--- config.mk ---
export PLATFORM = ihp-sg13g2
export DESIGN_NAME = key_expansion_multi
export DESIGN_NICKNAME = d
export VERILOG_FILES = /design/src/rtl/key_expansion_multi.sv
export SDC_FILE = /design/constraint.sdc
export NUM_CORES = 2
export LEC_CHECK = 0
export BUFFER_PORTS_ARGS = -buffer_cell sg13g2_buf_2
export CAP_MARGIN = 20
export CELL_PAD_IN_SITES_DETAIL_PLACEMENT = 0
export CELL_PAD_IN_SITES_GLOBAL_PLACEMENT = 1
export CORE_MARGIN = 22
export CORE_UTILIZATION = 35
export CTS_CLUSTER_SIZE = 6
export DETAILED_ROUTE_END_ITERATION = 10
export GPL_ROUTABILITY_DRIVEN = 0
export PLACE_DENSITY_LB_ADDON = 0.1
export SLEW_MARGIN = 30
export SYNTH_ARGS = -nofsm -noshare
export SYNTH_HDL_FRONTEND = slang
export SYNTH_SLANG_ARGS = --single-unit
--- constraint.sdc ---
create_clock -name clk -period 12.3 [get_ports clk]
set_clock_uncertainty 0.1 [all_clocks]
set_input_delay 1.23 -clock clk [delete_from_list [all_inputs] [get_ports clk]]
set_output_delay 1.23 -clock clk [all_outputs]
set_load 0.02 [all_outputs]
--- src/rtl/key_expansion_multi.sv ---
// Iterative AES-128/192/256 key schedule: one 32-bit word per clock, packed
// into 128-bit round keys strobed out with their round index.
module key_expansion_multi #(
  parameter bit SUPPORT_192 = 1'b1,
  parameter bit SUPPORT_256 = 1'b1
) (
  input  logic         clk,
  input  logic         rst,
  input  logic         key_in_valid,
  output logic         key_ready,
  input  logic [1:0]   key_size,
  input  logic [255:0] key_in,
  output logic [127:0] key_out,
  output logic [3:0]   key_addr,
  output logic         key_valid,
  output logic         key_loaded,
  output logic         mode_err,
  output logic [3:0]   num_rounds
);
  localparam logic [1:0] S_IDLE = 2'd0, S_RUN = 2'd1, S_DONE = 2'd2;

  function automatic logic [7:0] gmul(input logic [7:0] a, input logic [7:0] b);
    logic [7:0] p, aa;
    p  = 8'h00;
    aa = a;
    for (int k = 0; k < 8; k++) begin
      if (b[k]) p = p ^ aa;
      aa = {aa[6:0], 1'b0} ^ (aa[7] ? 8'h1b : 8'h00);
    end
    return p;
  endfunction

  // S-box as GF(2^8) inverse (x^254, which also maps 0 to 0) plus the affine map.
  function automatic logic [7:0] sbox(input logic [7:0] x);
    logic [7:0] sq, inv;
    sq  = x;
    inv = 8'h01;
    for (int k = 1; k < 8; k++) begin
      sq  = gmul(sq, sq);
      inv = gmul(inv, sq);
    end
    return inv ^ {inv[6:0], inv[7]} ^ {inv[5:0], inv[7:6]} ^
           {inv[4:0], inv[7:5]} ^ {inv[3:0], inv[7:4]} ^ 8'h63;
  endfunction

  logic [1:0]        state_q, state_d;
  logic [7:0][31:0]  win_q, win_d;
  logic [2:0][31:0]  acc_q, acc_d;
  logic [5:0]        i_q, i_d;
  logic [2:0]        wrap_q, wrap_d, nkm1_q, nkm1_d;
  logic [7:0]        rcon_q, rcon_d;
  logic [127:0]      kout_q, kout_d;
  logic [3:0]        kaddr_q, kaddr_d, nr_q, nr_d;
  logic              kvalid_q, kvalid_d, loaded_q, loaded_d, merr_q, merr_d;

  logic        legal, accept;
  logic [31:0] prev, sub_in, sub_out, wnew;

  assign key_ready  = (state_q != S_RUN);
  assign legal      = (key_size == 2'b00) || (key_size == 2'b01 && SUPPORT_192) ||
                      (key_size == 2'b10 && SUPPORT_256);
  assign accept     = key_in_valid && key_ready && legal;

  // Window holds w[i-Nk] at slot 0 and w[i-1] at slot Nk-1; one SubWord serves both cases.
  assign prev    = win_q[nkm1_q];
  assign sub_in  = (wrap_q == 3'd0) ? {prev[23:0], prev[31:24]} : prev;
  assign sub_out = {sbox(sub_in[31:24]), sbox(sub_in[23:16]),
                    sbox(sub_in[15:8]),  sbox(sub_in[7:0])};

  always_comb begin
    if (i_q <= {3'b000, nkm1_q})              wnew = win_q[0];
    else if (wrap_q == 3'd0)                  wnew = win_q[0] ^ sub_out ^ {rcon_q, 24'h0};
    else if (nkm1_q == 3'd7 && wrap_q == 3'd4) wnew = win_q[0] ^ sub_out;
    else                                      wnew = win_q[0] ^ prev;
  end

  always_comb begin
    state_d  = state_q;
    win_d    = win_q;
    acc_d    = acc_q;
    i_d      = i_q;
    wrap_d   = wrap_q;
    nkm1_d   = nkm1_q;
    rcon_d   = rcon_q;
    kout_d   = kout_q;
    kaddr_d  = kaddr_q;
    nr_d     = nr_q;
    loaded_d = loaded_q;
    kvalid_d = 1'b0;
    merr_d   = key_in_valid && key_ready && !legal;
    if (accept) begin
      for (int j = 0; j < 8; j++) win_d[j] = key_in[255-32*j -: 32];
      case (key_size)
        2'b00:   nkm1_d = 3'd3;
        2'b01:   nkm1_d = 3'd5;
        default: nkm1_d = 3'd7;
      endcase
      nr_d     = {1'b0, nkm1_d} + 4'd7;
      i_d      = 6'd0;
      wrap_d   = 3'd0;
      rcon_d   = 8'h01;
      loaded_d = 1'b0;
      state_d  = S_RUN;
    end else if (state_q == S_RUN) begin
      for (int j = 0; j < 7; j++) win_d[j] = win_q[j+1];
      win_d[nkm1_q] = wnew;
      if (i_q > {3'b000, nkm1_q} && wrap_q == 3'd0)
        rcon_d = {rcon_q[6:0], 1'b0} ^ (rcon_q[7] ? 8'h1b : 8'h00);
      wrap_d = (wrap_q == nkm1_q) ? 3'd0 : wrap_q + 3'd1;
      i_d    = i_q + 6'd1;
      if (i_q[1:0] == 2'b11) begin
        kout_d   = {acc_q[0], acc_q[1], acc_q[2], wnew};
        kaddr_d  = i_q[5:2];
        kvalid_d = 1'b1;
      end else begin
        acc_d[i_q[1:0]] = wnew;
      end
      if (i_q == {nr_q, 2'b11}) begin
        state_d  = S_DONE;
        loaded_d = 1'b1;
      end
    end
  end

  always_ff @(posedge clk or posedge rst) begin
    if (rst) begin
      state_q  <= S_IDLE;
      win_q    <= '0;
      acc_q    <= '0;
      i_q      <= '0;
      wrap_q   <= '0;
      nkm1_q   <= '0;
      rcon_q   <= '0;
      kout_q   <= '0;
      kaddr_q  <= '0;
      nr_q     <= '0;
      kvalid_q <= 1'b0;
      loaded_q <= 1'b0;
      merr_q   <= 1'b0;
    end else begin
      state_q  <= state_d;
      win_q    <= win_d;
      acc_q    <= acc_d;
      i_q      <= i_d;
      wrap_q   <= wrap_d;
      nkm1_q   <= nkm1_d;
      rcon_q   <= rcon_d;
      kout_q   <= kout_d;
      kaddr_q  <= kaddr_d;
      nr_q     <= nr_d;
      kvalid_q <= kvalid_d;
      loaded_q <= loaded_d;
      merr_q   <= merr_d;
    end
  end

  assign key_out    = kout_q;
  assign key_addr   = kaddr_q;
  assign key_valid  = kvalid_q;
  assign key_loaded = loaded_q;
  assign mode_err   = merr_q;
  assign num_rounds = nr_q;
endmodule

==> key figures <==
Finish
  – Most common cell after layout, fill and taps aside: xnor2_1
  – Area of the multi-input gates: 102700 um^2
  – Layout cell share with drive strength beyond 1: 9.117%
  – Commonest cells after routing, fill and taps aside: 2254 x xnor2_1, 1760 x buf_1, 1252 x nor2_1, 1007 x nand2_1, 902 x o21ai_1
  – Post-route insts no fill: 12.58k
  – Final net count: 12.83k
  – Layout area overhead: 7.439%
  – FILL cells: 27.49k
  – Reg area: 24890 um^2

GRT
  – Metal2 Usage GRT: 27.44%
  – Metal4 Track Usage GR: 0.1975%
  – First-pass GRT wire length: 680400 um
  – Initial antenna violation count: 11
  – Largest net degree at the start of global routing: 17
  – Metal3 global-route usage: 23.11%
  – Overflow after GRT: 0
  – GR Util All Layers: 12.63%
  – Global routing's busiest layer: Metal2
  – Number of global-route vias before repair: 82.42k

Place
  – Port bufs: 399
  – Placed Instances: 11.89k
  – DP HPWL: 403100 um

Critical path
  – Crit path buf inv count: 20
  – Origin of the worst setup path: nkm1_q[0]
  – Top cell family by delay on the critical path: XOR/XNOR gates
  – Required @ worst endpoint: 12.42 ns
  – Crit Path Max Fanout: 8
  – Startpoint types: flip-flop
  – Worst R2R Start: nkm1_q[0]
  – Slowest stage delay, CP: 0.38 ns
  – Most used cell, CP: xnor2_1
  – Crit. End Element: flip-flop
  – Slowest-stage cell, CP: xnor2_1
  – Setup CP Type: reg2reg
  – CP Data Arrival Time: 11.68 ns

Timing
  – Ratio of final minimum period to clock period: 93.99%
  – RSZ-0062 raised after global routing: true
  – Setup Viol. Count Final: 0
  – Slew @ Worst Pin: 1.059 ns
  – Final min period: 11.56 ns
  – F_max: 0.08650 GHz
  – Fin. Hold Viols: 0
  – Headroom to the max-slew limit: 57.76%
  – Slew Viols, Final: 0
  – Hold WS: 0.1799 ns
  – Max-fanout violation count: 1

Yosys
  – Net Count, Synth: 11.66k
  – Mux contribution to synthesized area: 5.055%
  – Synth warn: 1
  – Number of synthesized register bits: 508
  – Post-synthesis xor/xnor area fraction: 27.45%
  – Syn_area_per_cell: 12.67 um^2
  – Synth Cell Area: 144400 um^2
  – Largest family of logic cells by synthesized area: XOR/XNOR gates
  – Register area share after synthesis: 17.23%
  – Cell variety after synth: 44
  – Compound-gate portion of the synthesized area: 15.28%
  – Simple-gate share of the synthesized area: 23.16%
  – Syn Inst Count: 11.40k

Drt
  – Vias: 82.24k
  – Routed vias/inst: 6.535
  – Number of nets still failing antenna checks after routing: 0
  – Metal3 wire len: 241800 um
  – WL Metal2: 219600 um
  – Routed wire length: 482700 um
  – DR WL Metal4: 20140 um
  – WL per Instance: 38.36 um
  – DRC: 0
  – DRT Pass-1 Iters: 5
  – DR iter-0 viols: 5099

Status
  – Status: complete, but fails checks
  – Failing checks: fanout limit

CTS
  – Hold Buf Count CTS: 0
  – Inserted Clock Buffers: 102
  – TritonCTS clock tree: done
  – CTS Root Cell: buf_16
  – CTS sink count: 508
  – Clock Pin Slew Worst Setup and Hold Paths: 0.02 ns
  – Worst-Skew Late Latency: 0.35 ns
  – Htree depth: 4
  – Max Buffers Root-to-Sink: 3

Floorplanning
  – I/O pin count: 401
  – # Taps: 0
  – Core Region: 410300 um^2
  – Rows: 169
  – DIE WIDTH: 686.4 um
  – Initial Util: 35.21%
  – Chip height: 686.4 um
  – Die ar.: 471200 um^2

Worst hold path
  – Hold WC Path Type: reg2reg
  – Worst hold start: acc_q[78]

Flow run
  – Max_cap viols: 0
worst paths after layout:
kind / to / slack [ns] / cells past startpoint
worst min register to register: acc_q[78] / 0.18 / 2
max in group asynchronous: win_q[78] / 9.06 / 9
worst max-delay path: acc_q[55] / 0.74 / 78
min in group asynchronous: key_addr[3] / 1.10 / 2
worst min-delay path: acc_q[78] / 0.18 / 2
worst max register to register: acc_q[55] / 0.74 / 78
cell type report:
cell class | count | area share, %
multi-input cells | 9193 | 66.18
flip-flops and latches | 508 | 16.04
repair buffers | 2615 | 13.91
clock buffers | 113 | 3.303
inverters | 150 | 0.5507
diodes | 2 | 0.007015
clock inverters | 1 | 0.004677
tie cells | 1 | 0.004677
logic make-up (layout without fill, tap and decap cells):
family	after synthesis	in the layout
buffers and inverters	1696	2879
flip-flops	508	508
multiplexers	387	387
XOR/XNOR	2731	2731
AND/OR/NAND/NOR	3963	3963
AO/OA/AOI/OAI	2112	2112
other	1	3
layer usage:
metal   part of all wire (%)  up-vias
Metal5                  0.23        -
Metal2                    45    39260
Metal4                   4.2       76
Metal1                     -    40350
Metal3                    50     2555
repair_timing:
| action | in CTS | in global routing |
|---|---|---|
| cloned | 0 | 0 |
| gates resized for setup | 16 | 146 |
| setup buffers | 165 | 408 |
| pin swaps | 90 | 262 |
| setup endpoints to repair | 378 | 384 |
state kept, by name, indices dropped and copies added, names as in the netlist:
register and cells:
win_q 256, key_out 128, acc_q 96, rcon_q 8, i_q 6, key_addr 4, wrap_q 3, nkm1_q 2
state_q 2, key_valid 1, mode_err 1, num_rounds 1
worst min-delay path: stages, from the launching register on:
cell,delay [ns]
dfrbpq_1,0.17
nand2_1,0.04
o21ai_1,0.04
synth_stat cells:
master	instances	area share [%]
nor3_2	18	0.20
buf_4	298	3.0
and4_1	32	0.32
inv_8	1	0.013
nor2b_2	2	0.018
dlygate4sd2_1	2	0.020
nor3_1	245	1.5
a21oi_1	441	2.8
nand2b_1	116	0.73
and3_1	78	0.69
mux4_1	14	0.37
mux2_1	373	4.7
nand2_2	17	0.13
a21oi_2	29	0.29
a221oi_1	306	3.1
a22oi_1	262	2.0
nor2b_1	92	0.58
buf_16	9	0.28
nor4_1	50	0.38
tielo	1	0.0050
and3_2	12	0.11
nor2_1	1261	6.3
dfrbpq_1	508	17
xnor2_1	2254	23
nand4_1	56	0.42
nand3_1	400	2.5
or3_1	75	0.66
nand2_1	1015	5.1
a21o_1	172	1.5
and2_1	310	1.9
buf_2	465	2.9
xor2_1	477	4.8
or2_1	54	0.34
nor2_2	22	0.17
o21ai_1	902	5.7
nand3b_1	89	0.78
inv_1	140	0.53
or4_1	15	0.15
buf_1	671	3.4
dlygate4sd1_1	1	0.010
nor4_2	4	0.060
buf_8	100	1.6
inv_4	1	0.0075
inv_2	8	0.040
metrics by stage:
step	worst slack (ns)	instance area (um^2)	setup TNS, ns	utilization, %
2_1_floorplan	2.231	144400	0	-
3_3_place_gp	-0.6766	144500	-130.23	35.22
3_5_place_dp	-0.6335	144500	-133.55	35.22
4_1_cts	0.01194	151300	0	36.88
5_1_grt	-0.09912	155200	-3.702	37.82
6_report	0.7392	155200	0	37.83
Power is left out: the tool's default activity adds up to more than one toggle a clock period on the data nets, which glitch-free logic cannot reach.
